Note: the PDK is modified. The flow below ran on IHP SG13G2 with a modified .lib file, in which the cells' delays, pin capacitances and power were randomly rescaled. The results are therefore not those of the original IHP SG13G2. The other PDK files (.lef, .gds, wire RC) are unchanged.

### src/rtl/lianliankan_pkg.sv
// Shared board geometry and selection-state encoding for the lianliankan
// board controller.
package lianliankan_pkg;

  localparam int unsigned BOARD_COLS = 8;
  localparam int unsigned BOARD_ROWS = 8;
  localparam int unsigned BOARD_XW   = 3;
  localparam int unsigned BOARD_YW   = 3;

  typedef enum logic [1:0] {
    SEL_IDLE = 2'd0,
    SEL_ONE  = 2'd1,
    SEL_PEND = 2'd2
  } sel_state_e;

  // Repeat counter must hold the larger of the two intervals without wrapping.
  function automatic int unsigned repeat_cnt_w(input int unsigned hold_cyc,
                                               input int unsigned repeat_cyc);
    int unsigned mx;
    mx = (hold_cyc > repeat_cyc) ? hold_cyc : repeat_cyc;
    return (mx < 1) ? 1 : $clog2(mx + 1);
  endfunction

endpackage

### src/rtl/cursor_select_ctrl_btn_edge_repeat.sv
// One button: 2-flop synchronizer, rising-edge pulse and an optional
// hold-to-repeat generator that adds extra pulses while the level stays high.
module btn_edge_repeat
  import lianliankan_pkg::*;
#(
  parameter bit          REPEAT_EN  = 1'b1,
  parameter int unsigned HOLD_CYC   = 50_000_000,
  parameter int unsigned REPEAT_CYC = 10_000_000
) (
  input  logic clk,
  input  logic rst,
  input  logic btn_in,
  output logic ev_o
);

  logic sync1_q;
  logic sync2_q;
  logic prev_q;
  logic rise;

  always_ff @(posedge clk) begin
    if (rst) begin
      sync1_q <= 1'b0;
      sync2_q <= 1'b0;
      prev_q  <= 1'b0;
    end else begin
      sync1_q <= btn_in;
      sync2_q <= sync1_q;
      prev_q  <= sync2_q;
    end
  end

  assign rise = sync2_q & ~prev_q;

  generate
    if (REPEAT_EN) begin : g_rep
      localparam int unsigned CW = repeat_cnt_w(HOLD_CYC, REPEAT_CYC);
      localparam logic [CW-1:0] HOLD_V = CW'(HOLD_CYC);
      localparam logic [CW-1:0] REP_V  = CW'(REPEAT_CYC);
      localparam logic [CW-1:0] CNT_MAX = {CW{1'b1}};

      logic [CW-1:0] cnt_q;
      logic [CW-1:0] cnt_d;
      logic          phase_q;
      logic          phase_d;
      logic          rep;

      // cnt_q equals the number of cycles since the last emitted event while
      // held; phase_q selects the initial hold vs. the steady repeat interval.
      always_comb begin
        cnt_d   = cnt_q;
        phase_d = phase_q;
        rep     = 1'b0;
        if (!sync2_q) begin
          cnt_d   = '0;
          phase_d = 1'b0;
        end else if (cnt_q == (phase_q ? REP_V : HOLD_V)) begin
          rep     = 1'b1;
          cnt_d   = CW'(1);
          phase_d = 1'b1;
        end else if (cnt_q != CNT_MAX) begin
          cnt_d = cnt_q + 1'b1;
        end
      end

      always_ff @(posedge clk) begin
        if (rst) begin
          cnt_q   <= '0;
          phase_q <= 1'b0;
        end else begin
          cnt_q   <= cnt_d;
          phase_q <= phase_d;
        end
      end

      assign ev_o = rise | rep;
    end else begin : g_norep
      assign ev_o = rise;
    end
  endgenerate

endmodule

### src/rtl/cursor_select_ctrl.sv
// Board cursor with wrap-around moves and auto-repeat, plus a two-cell
// selection FSM that offers completed pairs over a valid/ack handshake.
module cursor_select_ctrl
  import lianliankan_pkg::*;
#(
  parameter int unsigned COLS       = BOARD_COLS,
  parameter int unsigned ROWS       = BOARD_ROWS,
  parameter int unsigned XW         = BOARD_XW,
  parameter int unsigned YW         = BOARD_YW,
  parameter int unsigned HOLD_CYC   = 50_000_000,
  parameter int unsigned REPEAT_CYC = 10_000_000
) (
  input  logic          clk,
  input  logic          rst,
  input  logic          up_in,
  input  logic          right_in,
  input  logic          down_in,
  input  logic          left_in,
  input  logic          s_in,
  output logic [XW-1:0] cur_x,
  output logic [YW-1:0] cur_y,
  output logic          sel_valid,
  output logic [XW-1:0] sel_x,
  output logic [YW-1:0] sel_y,
  output logic          pair_valid,
  output logic [XW-1:0] pair_x0,
  output logic [YW-1:0] pair_y0,
  output logic [XW-1:0] pair_x1,
  output logic [YW-1:0] pair_y1,
  input  logic          pair_ack
);

  localparam logic [XW-1:0] X_MAX = XW'(COLS - 1);
  localparam logic [YW-1:0] Y_MAX = YW'(ROWS - 1);

  logic up_ev, right_ev, down_ev, left_ev, s_ev;

  btn_edge_repeat #(.REPEAT_EN(1'b1), .HOLD_CYC(HOLD_CYC), .REPEAT_CYC(REPEAT_CYC))
    u_up    (.clk(clk), .rst(rst), .btn_in(up_in),    .ev_o(up_ev));
  btn_edge_repeat #(.REPEAT_EN(1'b1), .HOLD_CYC(HOLD_CYC), .REPEAT_CYC(REPEAT_CYC))
    u_right (.clk(clk), .rst(rst), .btn_in(right_in), .ev_o(right_ev));
  btn_edge_repeat #(.REPEAT_EN(1'b1), .HOLD_CYC(HOLD_CYC), .REPEAT_CYC(REPEAT_CYC))
    u_down  (.clk(clk), .rst(rst), .btn_in(down_in),  .ev_o(down_ev));
  btn_edge_repeat #(.REPEAT_EN(1'b1), .HOLD_CYC(HOLD_CYC), .REPEAT_CYC(REPEAT_CYC))
    u_left  (.clk(clk), .rst(rst), .btn_in(left_in),  .ev_o(left_ev));
  btn_edge_repeat #(.REPEAT_EN(1'b0), .HOLD_CYC(HOLD_CYC), .REPEAT_CYC(REPEAT_CYC))
    u_sel   (.clk(clk), .rst(rst), .btn_in(s_in),     .ev_o(s_ev));

  logic [XW-1:0] cur_x_q, cur_x_d;
  logic [YW-1:0] cur_y_q, cur_y_d;
  sel_state_e    state_q, state_d;
  logic          sel_valid_q, sel_valid_d;
  logic [XW-1:0] sel_x_q, sel_x_d;
  logic [YW-1:0] sel_y_q, sel_y_d;
  logic          pair_valid_q, pair_valid_d;
  logic [XW-1:0] pair_x0_q, pair_x0_d, pair_x1_q, pair_x1_d;
  logic [YW-1:0] pair_y0_q, pair_y0_d, pair_y1_q, pair_y1_d;

  // One move per cycle; coincident lower-priority events are dropped.
  always_comb begin
    cur_x_d = cur_x_q;
    cur_y_d = cur_y_q;
    if (up_ev) begin
      cur_y_d = (cur_y_q == '0) ? Y_MAX : cur_y_q - 1'b1;
    end else if (right_ev) begin
      cur_x_d = (cur_x_q == X_MAX) ? '0 : cur_x_q + 1'b1;
    end else if (down_ev) begin
      cur_y_d = (cur_y_q == Y_MAX) ? '0 : cur_y_q + 1'b1;
    end else if (left_ev) begin
      cur_x_d = (cur_x_q == '0) ? X_MAX : cur_x_q - 1'b1;
    end
  end

  // Selection reads the registered (pre-move) cursor.
  always_comb begin
    state_d      = state_q;
    sel_valid_d  = sel_valid_q;
    sel_x_d      = sel_x_q;
    sel_y_d      = sel_y_q;
    pair_valid_d = pair_valid_q;
    pair_x0_d    = pair_x0_q;
    pair_y0_d    = pair_y0_q;
    pair_x1_d    = pair_x1_q;
    pair_y1_d    = pair_y1_q;
    case (state_q)
      SEL_IDLE: begin
        if (s_ev) begin
          sel_x_d     = cur_x_q;
          sel_y_d     = cur_y_q;
          sel_valid_d = 1'b1;
          state_d     = SEL_ONE;
        end
      end
      SEL_ONE: begin
        if (s_ev) begin
          sel_valid_d = 1'b0;
          if (cur_x_q == sel_x_q && cur_y_q == sel_y_q) begin
            state_d = SEL_IDLE;
          end else begin
            pair_x0_d    = sel_x_q;
            pair_y0_d    = sel_y_q;
            pair_x1_d    = cur_x_q;
            pair_y1_d    = cur_y_q;
            pair_valid_d = 1'b1;
            state_d      = SEL_PEND;
          end
        end
      end
      SEL_PEND: begin
        if (pair_ack) begin
          pair_valid_d = 1'b0;
          state_d      = SEL_IDLE;
        end
      end
      default: begin
        state_d      = SEL_IDLE;
        sel_valid_d  = 1'b0;
        pair_valid_d = 1'b0;
      end
    endcase
  end

  always_ff @(posedge clk) begin
    if (rst) begin
      cur_x_q      <= '0;
      cur_y_q      <= '0;
      state_q      <= SEL_IDLE;
      sel_valid_q  <= 1'b0;
      sel_x_q      <= '0;
      sel_y_q      <= '0;
      pair_valid_q <= 1'b0;
      pair_x0_q    <= '0;
      pair_y0_q    <= '0;
      pair_x1_q    <= '0;
      pair_y1_q    <= '0;
    end else begin
      cur_x_q      <= cur_x_d;
      cur_y_q      <= cur_y_d;
      state_q      <= state_d;
      sel_valid_q  <= sel_valid_d;
      sel_x_q      <= sel_x_d;
      sel_y_q      <= sel_y_d;
      pair_valid_q <= pair_valid_d;
      pair_x0_q    <= pair_x0_d;
      pair_y0_q    <= pair_y0_d;
      pair_x1_q    <= pair_x1_d;
      pair_y1_q    <= pair_y1_d;
    end
  end

  assign cur_x      = cur_x_q;
  assign cur_y      = cur_y_q;
  assign sel_valid  = sel_valid_q;
  assign sel_x      = sel_x_q;
  assign sel_y      = sel_y_q;
  assign pair_valid = pair_valid_q;
  assign pair_x0    = pair_x0_q;
  assign pair_y0    = pair_y0_q;
  assign pair_x1    = pair_x1_q;
  assign pair_y1    = pair_y1_q;

endmodule

### config.mk
export PLATFORM = ihp-sg13g2
export DESIGN_NAME = cursor_select_ctrl
export DESIGN_NICKNAME = d
export VERILOG_FILES = /design/src/rtl/lianliankan_pkg.sv /design/src/rtl/cursor_select_ctrl_btn_edge_repeat.sv /design/src/rtl/cursor_select_ctrl.sv
export SDC_FILE = /design/constraint.sdc
export NUM_CORES = 1
export LEC_CHECK = 0
export BUFFER_PORTS_ARGS = -buffer_cell sg13g2_buf_4
export CORE_ASPECT_RATIO = 0.8
export CORE_MARGIN = 24
export CORE_UTILIZATION = 41
export CTS_CLUSTER_SIZE = 7
export DETAILED_ROUTE_END_ITERATION = 7
export HOLD_SLACK_MARGIN = 0.02
export LIB_FILES = /design/modified/sg13g2_stdcell_typ_1p20V_25C.lib
export PLACE_DENSITY = 0.55
export SLEW_MARGIN = 10
export SYNTH_ARGS = -nofsm -noshare
export SYNTH_HDL_FRONTEND = slang
export SYNTH_HIERARCHICAL = 1
export SYNTH_SLANG_ARGS = --single-unit
### constraint.sdc
create_clock -name clk -period 1.7 [get_ports clk]
set_input_delay 0.425 -clock clk [delete_from_list [all_inputs] [get_ports clk]]
set_output_delay 0.425 -clock clk [all_outputs]
set_load 0.01 [all_outputs]
### ihp-sg13g2_excerpts/config.mk
# Some lines of ihp-sg13g2/config.mk
# The design's config.mk overrides what is set with ?=.
export DONT_USE_CELLS += \
sg13g2_lgcp_1 \
sg13g2_sighold \
sg13g2_slgcp_1 \
sg13g2_dfrbp_2
export IO_PLACER_V ?= Metal2
export IO_PLACER_H ?= Metal3
export CORE_MARGIN ?= 17.5
export PLACE_DENSITY ?= 0.65
export MIN_ROUTING_LAYER    ?= Metal2
export MAX_ROUTING_LAYER    ?= Metal5
### ihp-sg13g2_excerpts/tech.lef
# Some lines of ihp-sg13g2/lef/sg13g2_tech.lef
LAYER Metal2
  TYPE ROUTING ;
  DIRECTION VERTICAL ;
  PITCH 0.48 ;
  WIDTH 0.20 ;
END Metal2
LAYER Metal3
  TYPE ROUTING ;
  DIRECTION HORIZONTAL ;
  PITCH 0.42 ;
  WIDTH 0.20 ;
END Metal3
LAYER Metal4
  TYPE ROUTING ;
  DIRECTION VERTICAL ;
  PITCH 0.48 ;
  WIDTH 0.20 ;
END Metal4
LAYER Metal5
  TYPE ROUTING ;
  DIRECTION HORIZONTAL ;
  PITCH 0.42 ;
  WIDTH 0.20 ;
END Metal5
# Some lines of ihp-sg13g2/lef/sg13g2_stdcell.lef
SITE CoreSite
  CLASS CORE ;
  SIZE 0.48 BY 3.78 ;
END CoreSite
### ihp-sg13g2_excerpts/setRC.tcl
# Some lines of ihp-sg13g2/setRC.tcl
# Resistance in kohm and capacitance in pF, per um of wire. Final timing uses extracted values instead.
set_layer_rc -layer Metal2 -resistance 2.53519E-03 -capacitance 1.69121E-04
set_layer_rc -layer Metal3 -resistance 1.54329E-03 -capacitance 1.82832E-04
set_layer_rc -layer Metal4 -resistance 6.31424E-04 -capacitance 1.66454E-04
set_layer_rc -layer Metal5 -resistance 6.84051E-04 -capacitance 8.57431E-05
set_wire_rc -signal -resistance 2.07259E-03 -capacitance 1.73072E-04
set_wire_rc -clock -resistance 2.48603E-03 -capacitance 1.44812E-04
### ihp-sg13g2_excerpts/modified/cells.lib
/* Modified .lib (not the original IHP SG13G2 values) */
/* An excerpt, not the whole library; the values are the modified ones that the flow read. Cells:
   for some kinds of gate, the type with the most total area after synthesis of the first run. It
   also covers part of the worst setup path after synthesis of the first run. Some of that path's
   arcs have their delay table, with only the index points near the path's slews and loads. Further
   tables are examples, with their first few index points only. Everything else is left out. */
/* /design/modified/sg13g2_stdcell_typ_1p20V_25C.lib (modified) */
library (sg13g2_stdcell_typ_1p20V_25C) {
  delay_model : table_lookup;
  capacitive_load_unit (1,pf);
  leakage_power_unit : "1pW";
  time_unit : "1ns";
  voltage_unit : "1V";
  nom_voltage : 1.2;
  power_lut_template (POWER_7x7ds1) {
    variable_1 : input_transition_time;
    variable_2 : total_output_net_capacitance;
  }
  lu_table_template (TIMING_DELAY_7x7ds1) {
    variable_1 : input_net_transition;
    variable_2 : total_output_net_capacitance;
  }
  power_lut_template (passive_POWER_7x1ds1) {
    variable_1 : input_transition_time;
  }
  cell (sg13g2_a21oi_1) {
    area : 9.072;
    cell_leakage_power : 89.2921;
    pin (Y) {
      direction : "output";
      function : "!((A1*A2)+B1)";
      max_capacitance : 0.3;
      timing () {
        related_pin : "A2";
        timing_sense : negative_unate;
        timing_type : combinational;
        cell_rise (TIMING_DELAY_7x7ds1) {
          index_1 ("0.0186, 0.0966, 0.174");
          index_2 ("0.001, 0.0234, 0.039");
          values ( \
            "0.0461542, 0.156619, 0.23251", \
            "0.0698246, 0.184495, 0.260505", \
            "0.0841142, 0.20788, 0.284621" \
          );
        }
      }
    }
    pin (A1) {
      direction : "input";
      capacitance : 0.00313448;
    }
    pin (A2) {
      direction : "input";
      capacitance : 0.00317147;
    }
    pin (B1) {
      direction : "input";
      capacitance : 0.00299342;
    }
  }
  cell (sg13g2_and3_1) {
    area : 12.7008;
    pin (X) {
      direction : "output";
      function : "(A*B*C)";
      max_capacitance : 0.3;
      timing () {
        related_pin : "B";
        timing_sense : positive_unate;
        timing_type : combinational;
        cell_fall (TIMING_DELAY_7x7ds1) {
          index_1 ("0.0186, 0.0966, 0.174");
          index_2 ("0.001, 0.0234");
          values ( \
            "0.0735366, 0.138096", \
            "0.114798, 0.180531", \
            "0.141975, 0.209618" \
          );
        }
      }
    }
    pin (A) {
      direction : "input";
      capacitance : 0.00207929;
    }
    pin (B) {
      direction : "input";
      capacitance : 0.00206182;
    }
    pin (C) {
      direction : "input";
      capacitance : 0.00206843;
    }
  }
  cell (sg13g2_and4_1) {
    area : 14.5152;
    cell_leakage_power : 98.7408;
    pin (X) {
      direction : "output";
      function : "(A*B*C*D)";
      max_capacitance : 0.3;
    }
    pin (A) {
      direction : "input";
      capacitance : 0.00194321;
    }
    pin (B) {
      direction : "input";
      capacitance : 0.00204655;
    }
    pin (C) {
      direction : "input";
      capacitance : 0.00204278;
    }
    pin (D) {
      direction : "input";
      capacitance : 0.0020493;
    }
  }
  cell (sg13g2_buf_1) {
    area : 7.2576;
    cell_leakage_power : 80.5314;
    pin (X) {
      direction : "output";
      function : "A";
      max_capacitance : 0.3;
      timing () {
        related_pin : "A";
        timing_sense : positive_unate;
        timing_type : combinational;
        cell_rise (TIMING_DELAY_7x7ds1) {
          index_1 ("0.0186, 0.0966, 0.174");
          index_2 ("0.001, 0.0234, 0.039");
          values ( \
            "0.0357846, 0.0830268, 0.114402", \
            "0.0597415, 0.107444, 0.13887", \
            "0.0747274, 0.122961, 0.154327" \
          );
        }
      }
    }
    pin (A) {
      direction : "input";
      capacitance : 0.00165227;
    }
  }
  cell (sg13g2_dfrbpq_1) {
    area : 48.9888;
    cell_leakage_power : 413.518;
    pin (Q) {
      direction : "output";
      function : "IQ";
      max_capacitance : 0.3;
      timing () {
        related_pin : "CLK";
        timing_sense : non_unate;
        timing_type : rising_edge;
        cell_fall (TIMING_DELAY_7x7ds1) {
          index_1 ("0.0186, 0.0966");
          index_2 ("0.001, 0.0234");
          values ( \
            "0.135771, 0.184024", \
            "0.168867, 0.217231" \
          );
        }
      }
    }
    pin (CLK) {
      direction : "input";
      capacitance : 0.00274198;
      internal_power () {
        rise_power (passive_POWER_7x1ds1) {
          index_1 ("0.0186, 0.0966");
          values ( \
            "0.00850604, 0.00820859" \
          );
        }
      }
    }
    pin (D) {
      direction : "input";
      capacitance : 0.00140542;
    }
    pin (RESET_B) {
      direction : "input";
      capacitance : 0.00503579;
    }
    ff (IQ,IQN) {
      clear : "RESET_B'";
      clocked_on : "CLK";
      next_state : "D";
    }
  }
  cell (sg13g2_inv_1) {
    area : 5.4432;
    cell_leakage_power : 48.5125;
    pin (Y) {
      direction : "output";
      function : "!(A)";
      max_capacitance : 0.3;
      timing () {
        related_pin : "A";
        timing_sense : negative_unate;
        timing_type : combinational;
        cell_rise (TIMING_DELAY_7x7ds1) {
          index_1 ("0.0186, 0.0966");
          index_2 ("0.001, 0.0234, 0.039");
          values ( \
            "0.0217986, 0.0899907, 0.135825", \
            "0.0422234, 0.135022, 0.182683" \
          );
        }
      }
    }
    pin (A) {
      direction : "input";
      capacitance : 0.00206456;
    }
  }
  cell (sg13g2_mux2_1) {
    area : 18.144;
    cell_leakage_power : 98.5356;
    pin (X) {
      direction : "output";
      function : "(!S*A0)+(S*A1)";
      max_capacitance : 0.3;
      timing () {
        related_pin : "A0";
        timing_sense : positive_unate;
        timing_type : combinational;
        cell_rise (TIMING_DELAY_7x7ds1) {
          index_1 ("0.0186, 0.0966, 0.174");
          index_2 ("0.001, 0.0234");
          values ( \
            "0.0769849, 0.1458", \
            "0.111591, 0.18073", \
            "0.13514, 0.20515" \
          );
        }
      }
    }
    pin (A0) {
      direction : "input";
      capacitance : 0.00305861;
    }
    pin (A1) {
      direction : "input";
      capacitance : 0.00317307;
    }
    pin (S) {
      direction : "input";
      capacitance : 0.00555534;
    }
  }
  cell (sg13g2_nand4_1) {
    area : 10.8864;
    cell_leakage_power : 41.2073;
    pin (Y) {
      direction : "output";
      function : "!(A*B*C*D)";
      max_capacitance : 0.3;
      timing () {
        related_pin : "D";
        timing_sense : negative_unate;
        timing_type : combinational;
        cell_fall (TIMING_DELAY_7x7ds1) {
          index_1 ("0.0186, 0.0966, 0.174");
          index_2 ("0.001, 0.0234");
          values ( \
            "0.0630468, 0.198276", \
            "0.0826834, 0.220389", \
            "0.09614, 0.238211" \
          );
        }
      }
    }
    pin (A) {
      direction : "input";
      capacitance : 0.00215327;
    }
    pin (B) {
      direction : "input";
      capacitance : 0.00225775;
    }
    pin (C) {
      direction : "input";
      capacitance : 0.0022718;
    }
    pin (D) {
      direction : "input";
      capacitance : 0.00224951;
    }
  }
  cell (sg13g2_nor2_1) {
    area : 7.2576;
    cell_leakage_power : 59.7049;
    pin (Y) {
      direction : "output";
      function : "!(A+B)";
      max_capacitance : 0.3;
      internal_power () {
        related_pin : "B";
        rise_power (POWER_7x7ds1) {
          index_1 ("0.0186, 0.0966, 0.174");
          index_2 ("0.001, 0.0234");
          values ( \
            "0.00251203, 0.00298187", \
            "0.00241821, 0.00269703", \
            "0.0025915, 0.00267215" \
          );
        }
      }
    }
    pin (A) {
      direction : "input";
      capacitance : 0.00319271;
    }
    pin (B) {
      direction : "input";
      capacitance : 0.00306501;
    }
  }
  cell (sg13g2_nor2b_1) {
    area : 9.072;
    pin (Y) {
      direction : "output";
      function : "!(A+!B_N)";
      max_capacitance : 0.3;
      timing () {
        related_pin : "B_N";
        timing_sense : positive_unate;
        timing_type : combinational;
        cell_rise (TIMING_DELAY_7x7ds1) {
          index_1 ("0.0186, 0.0966");
          index_2 ("0.001, 0.0234, 0.039");
          values ( \
            "0.0747662, 0.211327, 0.304714", \
            "0.109646, 0.246464, 0.340138" \
          );
        }
      }
    }
    pin (A) {
      direction : "input";
      capacitance : 0.00306965;
    }
    pin (B_N) {
      direction : "input";
      capacitance : 0.00237923;
    }
  }
  cell (sg13g2_o21ai_1) {
    area : 9.072;
    cell_leakage_power : 87.3816;
    pin (Y) {
      direction : "output";
      function : "!((A1+A2)*B1)";
      max_capacitance : 0.3;
      timing () {
        related_pin : "A1";
        timing_sense : negative_unate;
        timing_type : combinational;
        cell_rise (TIMING_DELAY_7x7ds1) {
          index_1 ("0.0186, 0.0966, 0.174");
          index_2 ("0.001, 0.0234");
          values ( \
            "0.0441154, 0.147594", \
            "0.0629299, 0.168981", \
            "0.0751634, 0.187285" \
          );
        }
      }
    }
    pin (A1) {
      direction : "input";
      capacitance : 0.00242752;
    }
    pin (A2) {
      direction : "input";
      capacitance : 0.00240523;
    }
    pin (B1) {
      direction : "input";
      capacitance : 0.00231093;
    }
  }
  cell (sg13g2_or2_1) {
    area : 9.072;
    pin (X) {
      direction : "output";
      function : "(A+B)";
      max_capacitance : 0.3;
      timing () {
        related_pin : "A";
        timing_sense : positive_unate;
        timing_type : combinational;
        cell_fall (TIMING_DELAY_7x7ds1) {
          index_1 ("0.0186, 0.0966");
          index_2 ("0.001, 0.0234");
          values ( \
            "0.091801, 0.155802", \
            "0.120867, 0.185682" \
          );
        }
      }
    }
    pin (A) {
      direction : "input";
      capacitance : 0.0017775;
    }
    pin (B) {
      direction : "input";
      capacitance : 0.00165393;
    }
  }
  cell (sg13g2_or4_1) {
    area : 14.5152;
    cell_leakage_power : 83.153;
    pin (X) {
      direction : "output";
      function : "(A+B+C+D)";
      max_capacitance : 0.3;
    }
    pin (A) {
      direction : "input";
      capacitance : 0.00186325;
    }
    pin (B) {
      direction : "input";
      capacitance : 0.00179795;
    }
    pin (C) {
      direction : "input";
      capacitance : 0.00177436;
    }
    pin (D) {
      direction : "input";
      capacitance : 0.00171525;
    }
  }
  cell (sg13g2_tiehi) {
    area : 7.2576;
    cell_leakage_power : 47.6142;
    pin (L_HI) {
      direction : "output";
      function : "1";
    }
  }
  cell (sg13g2_xnor2_1) {
    area : 14.5152;
    cell_leakage_power : 142.18;
    pin (Y) {
      direction : "output";
      function : "!(A^B)";
      max_capacitance : 0.3;
      timing () {
        related_pin : "A";
        timing_sense : non_unate;
        timing_type : combinational;
        cell_rise (TIMING_DELAY_7x7ds1) {
          index_1 ("0.0186, 0.0966, 0.174");
          index_2 ("0.001, 0.0234, 0.039");
          values ( \
            "0.0331816, 0.113713, 0.168572", \
            "0.0499821, 0.133336, 0.188416", \
            "0.0604188, 0.150284, 0.20584" \
          );
        }
      }
      internal_power () {
        related_pin : "B";
        rise_power (POWER_7x7ds1) {
          index_1 ("0.0186, 0.0966");
          index_2 ("0.001, 0.0234");
          values ( \
            "0.00676146, 0.00673336", \
            "0.00647485, 0.00660885" \
          );
        }
      }
    }
    pin (A) {
      direction : "input";
      capacitance : 0.00517205;
    }
    pin (B) {
      direction : "input";
      capacitance : 0.00468125;
    }
  }
}
(results with the modified .lib)
## The excerpt's cells in the synthesized netlist of the first run

Instances and area:

| cell | count | area of all instances (um^2) |
|---|---|---|
| dfrbpq_1 | 151 | 7397.3 |
| xnor2_1 | 67 | 972.5 |
| nor2_1 | 103 | 747.5 |
| a21oi_1 | 60 | 544.3 |
| nand4_1 | 49 | 533.4 |
| inv_1 | 55 | 299.4 |
| nor2b_1 | 32 | 290.3 |
| buf_1 | 34 | 246.8 |
| mux2_1 | 11 | 199.6 |
| and4_1 | 12 | 174.2 |
| or4_1 | 12 | 174.2 |
| or2_1 | 13 | 117.9 |
| o21ai_1 | 6 | 54.4 |
| tiehi | 6 | 43.5 |
| and3_1 | 2 | 25.4 |
| types not in the excerpt (22) | 315 | 3504.8 |
| total | 928 | 15325.6 |

## Cell delays on the worst setup path before layout of the first run

No wires, ideal clock.

- Path kind: register to register
- Launch clock arrival: 0.0000 ns

Arc by arc:

| cell | arc | edge in and out | input transition (ns) | fanout | output load (pF) | arc delay (ns) |
|---|---|---|---|---|---|---|
| dfrbpq_1 | CLK to Q | rise to fall | 0.0000 | 5 | 0.0113 | 0.1501 |
| or4_1 | A to X | fall to fall | 0.0388 | 1 | 0.0029 | 0.1984 |
| nor4_1 | D to Y | fall to rise | 0.0413 | 1 | 0.0033 | 0.1104 |
| a22oi_1 | B1 to Y | rise to fall | 0.1286 | 2 | 0.0042 | 0.0732 |
| or2_1 | A to X | fall to fall | 0.0560 | 2 | 0.0062 | 0.1208 |
| a21oi_1 | A2 to Y | fall to rise | 0.0378 | 2 | 0.0041 | 0.0675 |
| nor2b_1 | B_N to Y | rise to rise | 0.0525 | 3 | 0.0078 | 0.1315 |
| nand4_1 | D to Y | rise to fall | 0.0952 | 2 | 0.0052 | 0.1081 |
| and3_1 | B to X | fall to fall | 0.0790 | 1 | 0.0032 | 0.1119 |
| nor3_1 | B to Y | fall to rise | 0.0267 | 1 | 0.0014 | 0.0806 |

- Arrival time: 1.1524 ns
- Data required time: 1.5858 ns
- Path slack: 0.4335 ns

(results with the modified .lib)
==> out/results.tsv, run 1 <==
stage	metric	value	unit
outcome	status	finished, violations left	
outcome	violations	fanout limit	
setup_path	crit_slowest_cell	or4_1	
timing	finClkSkew	0.00347	ns
placement	dpl_cell_area	16600	um2
placement	place_congestion	0.502	
min_path	hold_start	u_down/sync1_q	
floorplan	die_y	221	um
layout	drive_gt1_share	11.5	%
drt	wire_per_inst	21.7	um
global_route	grt_pass1_wl	41800	um
timing	relSlewSlack	82.8	%
cts	cts_max_level	5	
timing	slew_viol_final	0	
cts	cts_resized	0	
placement	io_buffers	33	
drt	wl	25200	um
timing	tightest_slew	0.432	ns
setup_path	regToRegSetupSlack	0.19	ns
cts	cts_made_buffers	49	
min_path	hold_path_end	u_down/sync2_q	
logic_synthesis	ys.flop_type	dfrbpq_1	
placement	dp_hpwl	18600	um
layout	fin_area	18200	um2
setup_path	max_stage_delay	0.21	ns
setup_path	r2r_end	cur_y[2]	
logic_synthesis	syn_inst	928	
floorplan	top_level_ports	34	
setup_path	path_class	flip-flop to flip-flop	
cts	hold_buffers	0	
floorplan	die_width	264	um
pwr	pwr-share-seq	47.4	%
pwr	p_leak	1000	nW
floorplan	rows	45	
pwr	p_int	6.67	mW
floorplan	coreArea	36700	um2
logic_synthesis	ys_types	37	
layout	fillers	2114	
layout	diodes	0	
global_route	grt_max_degree	17	
layout	fin_nets	1161	
global_route	grt_pass1_vias	7034	
min_path	hp-class	flip-flop to flip-flop	
run	drv_cap	0	
drt	first_pass_iters	4	
pwr	net-switching-power	1.27	mW
setup_path	path_cells	or4_1, nor4_1, a22oi_1, or2_1, a21oi_1, nor2b_2, nand4_1, and3_1, nor3_1	
pwr	pwr-share-clk	49.4	%
logic_synthesis	syn_avg_cell_area	16.5	um2
drt	drc	0	
cts	clkSlewWorstSetupHoldPaths	0.02	ns
floorplan	dieArea	58400	um2
layout	mostFrequentLayoutCells	151 x dfrbpq_1, 151 x tiehi, 103 x nor2_1, 67 x xnor2_1, 60 x a21oi_1	
setup_path	r2r-start	u_down/g_rep.cnt_q[25]	
drt	routed_via_density	5.77	
timing	rsz0062_at_grt	false	
global_route	grt_antenna_before_repair	0	
setup_path	start_kind	flip-flop	
logic_synthesis	synth-seq-cells	151	
drt	drt_iter0_markers	364	
cts	cts_max_path_buffers	3	
logic_synthesis	synth_area	15300	um2
logic_synthesis	yosys_warnings	8	
cts	tritoncts	done	
timing	fmax	661	MHz
timing	drv_fanout	1	
setup_path	crit_path_end_kind	flip-flop	
drt	via_count	6691	
pwr	swShare	16.0	%
timing	finalHoldViolCount	0	
setup_path	crit_required	1.81	ns
global_route	gr-total-overflow	0	
logic_synthesis	synth_seq_area_share	48.3	%
pwr	vdd_drop_max	6.42	mV
global_route	grt.total_usage	5.87	%
cts	clk_latency	0.22	ns
setup_path	worst-path-max-fanout	5	
timing	fin_crit_sh	89.0	%
timing	period_needed	1.51	ns
pwr	comb_power_share	3.2	%
drt	final_antenna_net_count	0	
timing	setup-violations-final	0	
floorplan	initial_core_util	41.7	%
pwr	power.density	436	nW/um2
timing	final.setup.tns	0	ns
cts	cts.sinks	151	
cts	postCtsSetupBuffers	0	
setup_path	crit_arrival	1.62	ns
setup_path	r2r_cells	9	
min_path	holdPathStages	1	
floorplan	nWellTaps	0	
cts	root_buffer	buf_8	
layout	syn_to_final_growth	19.0	%
[cell usage after synthesis (all sizes together) (13+ instances only)]
| master | instances | area [um2] |
|---|---|---|
| a21oi | 68 | 660 |
| a22oi | 16 | 174 |
| buf | 56 | 635 |
| dfrbpq | 151 | 7400 |
| inv | 56 | 310 |
| mux2 | 14 | 259 |
| nand2 | 40 | 290 |
| nand2b | 22 | 200 |
| nand3 | 55 | 499 |
| nand4 | 49 | 533 |
| nor2 | 103 | 748 |
| nor2b | 36 | 341 |
| nor3 | 64 | 617 |
| nor4 | 50 | 729 |
| or2 | 13 | 118 |
| xnor2 | 67 | 973 |
[cell families (layout without fill, tap and decap cells)]
group | Yosys count | after routing | synth area share [%]
AOI/OAI and AO/OA | 98 | 98 | 6.48
xor gates and xnor gates | 75 | 75 | 7.10
buffers and inverters | 112 | 199 | 6.17
DFF | 151 | 151 | 48.3
muxes | 14 | 14 | 1.69
other | 6 | 151 | 0.284
and+or+nand+nor | 472 | 472 | 30.0
[metrics by stage]
stage | power (mW) | hold slack (ns) | std cells | util [%] | setup slack [ns]
after floorplan | 3.97 | 0.223 | 1073 | - | 0.433
after CTS | 8.01 | 0.236 | 1160 | 49.6 | 0.170
final | 7.95 | 0.234 | 1160 | 49.7 | 0.186
after detailed placement | 4.04 | 0.230 | 1102 | 45.2 | 0.176
after global placement | 4.04 | 0.227 | 1102 | 45.2 | 0.202
after global routing | 8.21 | 0.241 | 1160 | 49.7 | 0.0246
[worst max-delay path by stage]
stage,from,end,slack (ns)
5_1_grt,u_down/g_rep.cnt_q[25],cur_y[2],0.02
3_5_place_dp,u_down/g_rep.cnt_q[25],cur_y[2],0.18
2_1_floorplan,u_down/g_rep.cnt_q[25],cur_y[2],0.43
3_3_place_gp,u_down/g_rep.cnt_q[25],cur_y[2],0.20
6_report,u_down/g_rep.cnt_q[25],cur_y[2],0.19
4_1_cts,u_down/g_rep.cnt_q[25],cur_y[2],0.17
[final cells by class]
| cell class | instances | area (um2) | share of cell area [%] |
|---|---|---|---|
| clock buffer | 58 | 1630 | 8.96 |
| multi-input combinational | 659 | 6940 | 38.1 |
| tie | 151 | 1100 | 6.01 |
| sequential | 151 | 7400 | 40.5 |
| timing repair buffer | 85 | 862 | 4.72 |
| inverter | 56 | 310 | 1.70 |
[power groups by stage]
stage / clock, mW / combinational (mW) / sequential, mW
after detailed placement: 0 / 0.253 / 3.79
after CTS: 3.99 / 0.253 / 3.77
after floorplan: 0 / 0.191 / 3.78
after global placement: 0 / 0.253 / 3.79
final: 3.92 / 0.258 / 3.77
after global routing: 4.16 / 0.288 / 3.77
[flip-flops by register name (all words and copies together), names as in the netlist, 26 cells and up]
| signal | count |
|---|---|
| u_right/g_rep.cnt_q | 26 |
| u_left/g_rep.cnt_q | 26 |
| u_up/g_rep.cnt_q | 26 |
| u_down/g_rep.cnt_q | 26 |
[worst max-delay path: cells and delay by family, from the launching register on]
kind	cells	cell delay (ns)
AO/OA/AOI/OAI	2	0.24
flip-flops	1	0.17
AND/OR/NAND/NOR	7	0.99
[per-layer routing]
| metal | track usage [%] | routed length (um) |
|---|---|---|
| Metal5 | 0 | 5 |
| Metal4 | 0 | 264 |
| Metal3 | 10.1 | 11600 |
| Metal2 | 13.8 | 13300 |
Power figures use the tool's default switching activity.
==> run 2: changes to the inputs <==
--- a/config.mk
+++ b/config.mk
@@ -17,5 +17,4 @@
 export SLEW_MARGIN = 10
 export SYNTH_ARGS = -nofsm -noshare
 export SYNTH_HDL_FRONTEND = slang
-export SYNTH_HIERARCHICAL = 1
 export SYNTH_SLANG_ARGS = --single-unit
(results with the modified .lib)
==> run 2 against run 1 <==
Compared with the run above:
- the flow still finishes with violations (fanout limit)
- register-to-register slack gained 0.095 ns
- first-iteration DRC count decreased by 45%
- final area fell by 7.4%
- non-clock buffer count decreased by 22
- global-route usage is 0.58 points lower
- sequential cell count unchanged
- critical path depth fell by 2
- sequential power is essentially flat
- critical path type unchanged
==> out/results.tsv, run 2 <==
stage	metric	value	unit	change
cts	cts.sinks	151		unchanged
global_route	gr-total-overflow	0		unchanged
min_path	hold_start	u_up.sync1_q		was u_down/sync1_q
cts	postCtsSetupBuffers	0		unchanged
logic_synthesis	synth-seq-cells	151		unchanged
setup_path	r2r-start	u_left.g_rep.cnt_q[9]		was u_down/g_rep.cnt_q[25]
drt	drt_iter0_markers	201		was 364
timing	drv_fanout	1		unchanged
drt	route.metal4.wl	84	um	was 264 um
global_route	grt_pass1_vias	5902		was 7,034
logic_synthesis	syn_inst	851		was 928
layout	mostFrequentLayoutCells	151 x dfrbpq_1, 151 x tiehi, 116 x nor2_1, 72 x nand2_1, 55 x xor2_1		was 151 x dfrbpq_1, 151 x tiehi, 103 x nor2_1, 67 x xnor2_1, 60 x a21oi_1
layout	fin_nets	1039		was 1,161
timing	period_needed	1.42	ns	was 1.51 ns
setup_path	path_class	flip-flop to flip-flop		unchanged
timing	tightest_slew	0.369	ns	was 0.432 ns
min_path	holdPathStages	1		unchanged
logic_synthesis	synth_area	14200	um2	was 15,300 um2
cts	root_buffer	buf_8		unchanged
floorplan	die_width	256	um	was 264 um
setup_path	crit_path_end_kind	flip-flop		unchanged
setup_path	crit_arrival	1.53	ns	was 1.62 ns
pwr	vdd_drop_max	7.05	mV	was 6.42 mV
layout	drive_gt1_share	10.4	%	was 11.5%
setup_path	start_kind	flip-flop		unchanged
setup_path	path_buf_inv	0		unchanged
setup_path	r2r_end	u_left.g_rep.cnt_q[10]		was cur_y[2]
logic_synthesis	synth_seq_area_share	52.0	%	was 48.3%
pwr	power.density	464	nW/um2	was 436 nW/um2
floorplan	coreArea	33800	um2	was 36,700 um2
timing	finalHoldViolCount	0		unchanged
logic_synthesis	synth_comb_area_leader	simple AND/OR/NAND/NOR gates		unchanged
logic_synthesis	synth.cells.most_frequent	151 x dfrbpq_1, 116 x nor2_1, 72 x nand2_1, 63 x buf_1, 55 x xor2_1		was 151 x dfrbpq_1, 103 x nor2_1, 67 x xnor2_1, 60 x a21oi_1, 59 x nor3_1
setup_path	r2r_cells	7		was 9
timing	slew_viol_final	0		unchanged
layout	post-route-util	50.0	%	was 49.7%
cts	hold_buffers	0		unchanged
logic_synthesis	synthSimpleGateAreaFrac	27.3	%	was 30.0%
logic_synthesis	yosysMostFrequentCell	dfrbpq_1		unchanged
placement	pre_cts_slack	0.289	ns	was 0.176 ns
cts	tritoncts	done		unchanged
timing	finalWorstSetupSlack	0.281	ns	was 0.186 ns
floorplan	initial_core_util	42.1	%	was 41.7%
setup_path	crit_required	1.81	ns	about the same
cts	cts_made_buffers	49		unchanged
pwr	p_leak	910	nW	was 1000 nW
timing	setup-violations-final	0		unchanged
min_path	hp-class	flip-flop to flip-flop		unchanged
floorplan	dieArea	55000	um2	was 58,400 um2
drt	final_antenna_net_count	0		unchanged
drt	dr_wl_metal3	10400	um	was 11,600 um
timing	fmax	705	MHz	was 661 MHz
min_path	hold_path_end	u_up.sync2_q		was u_down/sync2_q
global_route	grt.total_usage	5.29	%	was 5.87%
cts	cts_max_level	5		unchanged
setup_path	crit_family	simple AND/OR/NAND/NOR gates		unchanged
logic_synthesis	synth.area.mux_share	0.893	%	was 1.69%
logic_synthesis	synthTopCellsByArea	dfrbpq_1 52%, nor2_1 5.9%, xor2_1 5.6%		was dfrbpq_1 48%, xnor2_1 6.3%, nor2_1 4.9%
logic_synthesis	synth-xor-area-share	8.78	%	was 7.10%
timing	relSlewSlack	85.3	%	was 82.8%
placement	dp_hpwl	15600	um	was 18,600 um
placement	place_congestion	0.504		was 0.502
setup_path	path_cells	and4_1, and4_2, and4_2, a21oi_2, and4_1, xnor2_1, nor2_1		was or4_1, nor4_1, a22oi_1, or2_1, a21oi_1, nor2b_2, nand4_1, and3_1, nor3_1
cts	clkSlewWorstSetupHoldPaths	0.02	ns	about the same
timing	final.setup.tns	0	ns	unchanged
outcome	violations	fanout limit		unchanged
setup_path	regToRegSetupSlack	0.28	ns	was 0.19 ns
logic_synthesis	yosys_warnings	1		was 8
global_route	grt_antenna_before_repair	0		unchanged
logic_synthesis	ys.flop_type	dfrbpq_1		unchanged
cts	cts_resized	0		unchanged
timing	rsz0062_at_grt	false		unchanged
drt	first_pass_iters	4		unchanged
global_route	grt_max_degree	17		unchanged
logic_synthesis	ys_types	36		was 37
drt	drt-metal2-wl	10500	um	was 13,300 um
drt	wire_per_inst	20.2	um	was 21.7 um
logic_synthesis	syn_avg_cell_area	16.7	um2	was 16.5 um2
drt	wl	21000	um	was 25,200 um
layout	syn_to_final_growth	18.9	%	was 19.0%
run	drv_cap	0		unchanged
global_route	grt_pass1_wl	34900	um	was 41,800 um
setup_path	max_stage_delay	0.25	ns	was 0.21 ns
drt	routed_via_density	5.39		was 5.77
drt	via_count	5598		was 6,691
floorplan	nWellTaps	0		unchanged
setup_path	crit_slowest_cell	and4_1		was or4_1
cts	cts_max_path_buffers	3		unchanged
placement	io_buffers	33		unchanged
logic_synthesis	synth_top_cell_by_area	dfrbpq_1		unchanged
setup_path	worst-path-max-fanout	8		was 5
floorplan	top_level_ports	34		unchanged
logic_synthesis	synth_compound_area_share	4.52	%	was 6.48%
logic_synthesis	synth_top_area_share	52.0	%	was 48.3%
timing	fin_crit_sh	83.4	%	was 89.0%
floorplan	rows	43		was 45
outcome	status	finished, violations left		unchanged
floorplan	die_y	215	um	was 221 um
timing	finClkSkew	0.00578	ns	was 0.00347 ns
cts	clk_latency	0.22	ns	about the same
layout	diodes	0		unchanged
drt	drc	0		unchanged
## run 2: worst max path at each step
stage	start	endpoint	slack, ns	depth (start not counted)
finish	u_left.g_rep.cnt_q[9]	u_left.g_rep.cnt_q[10]	0.28	7
CTS	u_left.g_rep.cnt_q[9]	u_left.g_rep.cnt_q[10]	0.28	7
global placement	u_left.g_rep.cnt_q[9]	u_left.g_rep.cnt_q[10]	0.31	7
detailed placement	u_left.g_rep.cnt_q[9]	u_left.g_rep.cnt_q[10]	0.29	7
floorplan	u_left.g_rep.cnt_q[9]	u_left.g_rep.cnt_q[24]	0.43	9
global route	u_left.g_rep.cnt_q[8]	u_left.g_rep.cnt_q[10]	0.19	7
## run 2: final cells by class
type | instances | area, um2
Fill cell | 1980 | 16900
Sequential cell | 151 | 7400
Multi-Input combinational cell | 584 | 5900
Clock buffer | 58 | 1630
Tie cell | 151 | 1100
Timing Repair Buffer | 63 | 700
Inverter | 31 | 169
## run 2: report_power, final
| group | internal [mW] | switching [mW] |
|---|---|---|
| Sequential | 3.75 | 0.0204 |
| Clock | 2.82 | 1.08 |
| Combinational | 0.0723 | 0.101 |
## run 2: cells by family (layout without fill, tap and decap cells)
group           Yosys count  in the layout
simple gates            426            426
flops                   151            151
buf+inv                 115            152
xor+xnor                 86             86
compound gates           65             65
mux                       7              7
other cells               1            151
## run 2: per-layer routing
metal | vias up | share of wire [%] | track usage (%)
Metal5 | - | 0 | 0
Metal4 | 0 | 0.40 | 0
Metal3 | 23 | 50 | 9.66
Metal2 | 2415 | 50 | 11.7
Metal1 | 3160 | - | -
## run 2: metrics by stage
step / total power, mW / instances / cell area, um2 / hold slack [ns]
3_5_place_dp: 3.96 / 980 / 15300 / 0.229
2_1_floorplan: 3.91 / 1001 / 15300 / 0.226
5_1_grt: 8.11 / 1038 / 16900 / 0.235
6_report: 7.84 / 1038 / 16900 / 0.230
4_1_cts: 7.91 / 1038 / 16900 / 0.225
3_3_place_gp: 3.96 / 980 / 15300 / 0.228
==> run 3: changes to the inputs <==
--- a/config.mk
+++ b/config.mk
@@ -5,6 +5,7 @@
 export SDC_FILE = /design/constraint.sdc
 export NUM_CORES = 1
 export LEC_CHECK = 0
+export ABC_AREA = 1
 export BUFFER_PORTS_ARGS = -buffer_cell sg13g2_buf_4
 export CORE_ASPECT_RATIO = 0.8
 export CORE_MARGIN = 24
@@ -13,7 +14,7 @@
 export DETAILED_ROUTE_END_ITERATION = 7
 export HOLD_SLACK_MARGIN = 0.02
 export LIB_FILES = /design/modified/sg13g2_stdcell_typ_1p20V_25C.lib
-export PLACE_DENSITY = 0.55
+export PLACE_DENSITY = 0.58
 export SLEW_MARGIN = 10
 export SYNTH_ARGS = -nofsm -noshare
 export SYNTH_HDL_FRONTEND = slang
==> constraint.sdc (replaced) <==
create_clock -name clk -period 1.25 [get_ports clk]
set_input_delay 0.3125 -clock clk [delete_from_list [all_inputs] [get_ports clk]]
set_output_delay 0.3125 -clock clk [all_outputs]
set_load 0.01 [all_outputs]
(results with the modified .lib)
==> run 3 against run 2 <==
Compared with the run above:
- the flow finishes with violations (fanout limit, setup timing)
- global-route usage grew 0.78 points
- combinational power grew 87%
- clock power grew 37%
- sequential share of layout area shrank 5.7 points
- setup slack lost 0.35 ns
- fmax grew 7.3%
- cell count grew 40%
- largest cell class unchanged
- highest routed layer unchanged
==> out/results.tsv, run 3 <==
stage	metric	value	unit	change
cts	cts_made_buffers	49		unchanged
layout	syn_to_final_growth	31.4	%	was 18.9%
layout	diodes	0		unchanged
timing	relSlewSlack	92.4	%	was 85.3%
cts	cts.sinks	151		unchanged
timing	tightest_slew	0.191	ns	was 0.369 ns
setup_path	start_kind	flip-flop		unchanged
cts	cts_max_level	5		unchanged
logic_synthesis	synth-seq-cells	151		unchanged
global_route	grt.total_usage	6.07	%	was 5.29%
timing	period_needed	1.32	ns	was 1.42 ns
timing	fin_crit_sh	106	%	was 83.4%
timing	rsz0062_at_grt	true		was false
layout	fin_nets	1454		was 1,039
drt	wire_per_inst	18.3	um	was 20.2 um
logic_synthesis	ys_types	29		was 36
cts	cts_max_path_buffers	3		unchanged
timing	finalHoldViolCount	0		unchanged
pwr	p_leak	860	nW	was 910 nW
placement	dp_hpwl	19500	um	was 15,600 um
logic_synthesis	yosys_warnings	1		unchanged
drt	drt_iter0_markers	243		was 201
layout	layout_commonest_cell	inv_1		
placement	io_buffers	33		unchanged
logic_synthesis	synth_seq_area_share	50.0	%	was 52.0%
placement	place_congestion	0.475		was 0.504
global_route	grt_pass1_vias	7416		was 5,902
timing	hold_ws	0.203	ns	was 0.230 ns
floorplan	dieArea	56700	um2	was 55,000 um2
logic_synthesis	synth.cells.most_frequent	282 x inv_1, 215 x nand2_1, 151 x dfrbpq_1, 97 x nand3_1, 69 x o21ai_1		was 151 x dfrbpq_1, 116 x nor2_1, 72 x nand2_1, 63 x buf_1, 55 x xor2_1
timing	fmax	756	MHz	was 705 MHz
placement	pre_cts_slack	-0.105	ns	was 0.289 ns
floorplan	die_width	260	um	was 256 um
cts	tritoncts	done		unchanged
drt	final_antenna_net_count	0		unchanged
global_route	grt_antenna_before_repair	0		unchanged
setup_path	crit_required	1.37	ns	was 1.81 ns
timing	slew_viol_final	0		unchanged
layout	drive_gt1_share	17.8	%	was 10.4%
timing	finClkSkew	0.00853	ns	was 0.00578 ns
logic_synthesis	synth_top_area_share	50.0	%	was 52.0%
setup_path	crit_arrival	1.45	ns	was 1.53 ns
layout	post-route-util	55.1	%	was 50.0%
drt	drc	0		unchanged
run	drv_cap	0		unchanged
setup_path	path_class	flip-flop to flip-flop		unchanged
floorplan	die_y	218	um	was 215 um
outcome	status	finished, violations left		unchanged
floorplan	coreArea	35300	um2	was 33,800 um2
global_route	gr-total-overflow	0		unchanged
setup_path	crit_path_end_kind	flip-flop		unchanged
logic_synthesis	synthTopCellsByArea	dfrbpq_1 50%, nand2_1 11%, inv_1 10%		was dfrbpq_1 52%, nor2_1 5.9%, xor2_1 5.6%
floorplan	top_level_ports	34		unchanged
min_path	hp-class	input port to flip-flop		was flip-flop to flip-flop
drt	routed_via_density	4.94		was 5.39
global_route	grt_max_degree	17		unchanged
cts	clkSlewWorstSetupHoldPaths	0.02	ns	about the same
drt	via_count	7172		was 5,598
timing	drv_fanout	1		unchanged
layout	mostFrequentLayoutCells	262 x inv_1, 155 x nand2_1, 151 x tiehi, 147 x dfrbpq_1, 138 x buf_1		was 151 x dfrbpq_1, 151 x tiehi, 116 x nor2_1, 72 x nand2_1, 55 x xor2_1
drt	first_pass_iters	4		unchanged
pwr	vdd_drop_max	15.3	mV	was 7.05 mV
layout	fillers	2038		was 1,980
logic_synthesis	yosysMostFrequentCell	inv_1		was dfrbpq_1
logic_synthesis	syn_avg_cell_area	13.6	um2	was 16.7 um2
logic_synthesis	syn_inst	1089		was 851
cts	root_buffer	buf_8		unchanged
logic_synthesis	synth_top_cell_by_area	dfrbpq_1		unchanged
logic_synthesis	ys.flop_type	dfrbpq_1		unchanged
floorplan	initial_core_util	41.9	%	was 42.1%
logic_synthesis	synth_area	14800	um2	was 14,200 um2
pwr	power.density	555	nW/um2	was 464 nW/um2
setup_path	regToRegSetupSlack	-0.07	ns	was 0.28 ns
floorplan	rows	44		was 43
timing	finalWorstSetupSlack	-0.0720	ns	was 0.281 ns
global_route	grt_pass1_wl	42000	um	was 34,900 um
outcome	violations	fanout limit, setup timing		was fanout limit
cts	hold_buffers	0		unchanged
floorplan	nWellTaps	0		unchanged
drt	wl	26500	um	was 21,000 um
timing	setup-violations-final	59		was 0
cts	clk_latency	0.23	ns	was 0.22 ns
setup_path	worst-path-max-fanout	7		was 8
==> run 3: final cells by class <==
class / instances / area [um2] / area share, %
Multi-Input combinational cell: 601 / 5740 / 29.5
Sequential cell: 151 / 7400 / 38.1
Inverter: 288 / 1620 / 8.35
Tie cell: 151 / 1100 / 5.64
Clock buffer: 58 / 1630 / 8.41
Timing Repair Buffer: 204 / 1940 / 9.96
==> run 3: routing by layer <==
metal / vias to the layer above / track usage [%] / wire length [um]
Metal1: 4044 / - / -
Metal2: 3064 / 13.2 / 13500
Metal3: 64 / 11.3 / 12700
Metal4: 0 / 0 / 277
Metal5: - / 0 / 0
==> run 3: stage by stage <==
stage	setup TNS [ns]	instances	power [mW]	area [um2]
3_3_place_gp	-1.95	1331	5.45	16700
4_1_cts	-0.425	1431	10.8	18700
5_1_grt	-11.19	1453	11.1	19400
6_report	-1.62	1453	10.8	19400
2_1_floorplan	0	1239	5.34	15900
3_5_place_dp	-2.37	1331	5.46	16700
==> run 3: logic make-up after synthesis <==
| logic type | synth area share, % |
|---|---|
| other | 0.0491 |
| DFF | 50.0 |
| xor gates and xnor gates | 0.884 |
| AOI/OAI and AO/OA | 9.20 |
| and+or+nand+nor | 25.9 |
| buffers and inverters | 13.9 |
==> run 3: critical path, cell delays in order, from the launching register on <==
cell and delay (ns):
dfrbpq_1 0.16, nand2_1 0.05, inv_1 0.05, nand4_1 0.12
inv_2 0.05, buf_1 0.05, nand4_1 0.09, nor2_2 0.07
nand4_1 0.11, nor2_2 0.08, nand4_1 0.08, buf_2 0.08
buf_8 0.05, buf_1 0.04, nand2b_1 0.03, nand2_1 0.03
nand2b_1 0.05, inv_1 0.03
==> run 3: timing repair <==
action                     4_1_cts  5_1_grt
setup endpoints to repair       39       90
setup buffers                   44       34
pin swaps                        9       40
resized for setup               17      143
==> run 3: power breakdown <==
group	internal [mW]	total (mW)	switching [mW]
clock	3.83	5.34	1.50
combinational	0.130	0.323	0.192
sequential	5.10	5.12	0.0220
==> run 3: final timing paths <==
| path | endpoint | cells past startpoint | startpoint |
|---|---|---|---|
| max | u_down.g_rep.cnt_q[11] | 17 | u_down.g_rep.cnt_q[5] |
| min | cur_x[1] | 2 | rst |
| max reg2reg | u_down.g_rep.cnt_q[11] | 17 | u_down.g_rep.cnt_q[5] |
| min reg2reg | u_down.sync2_q | 2 | u_down.sync1_q |
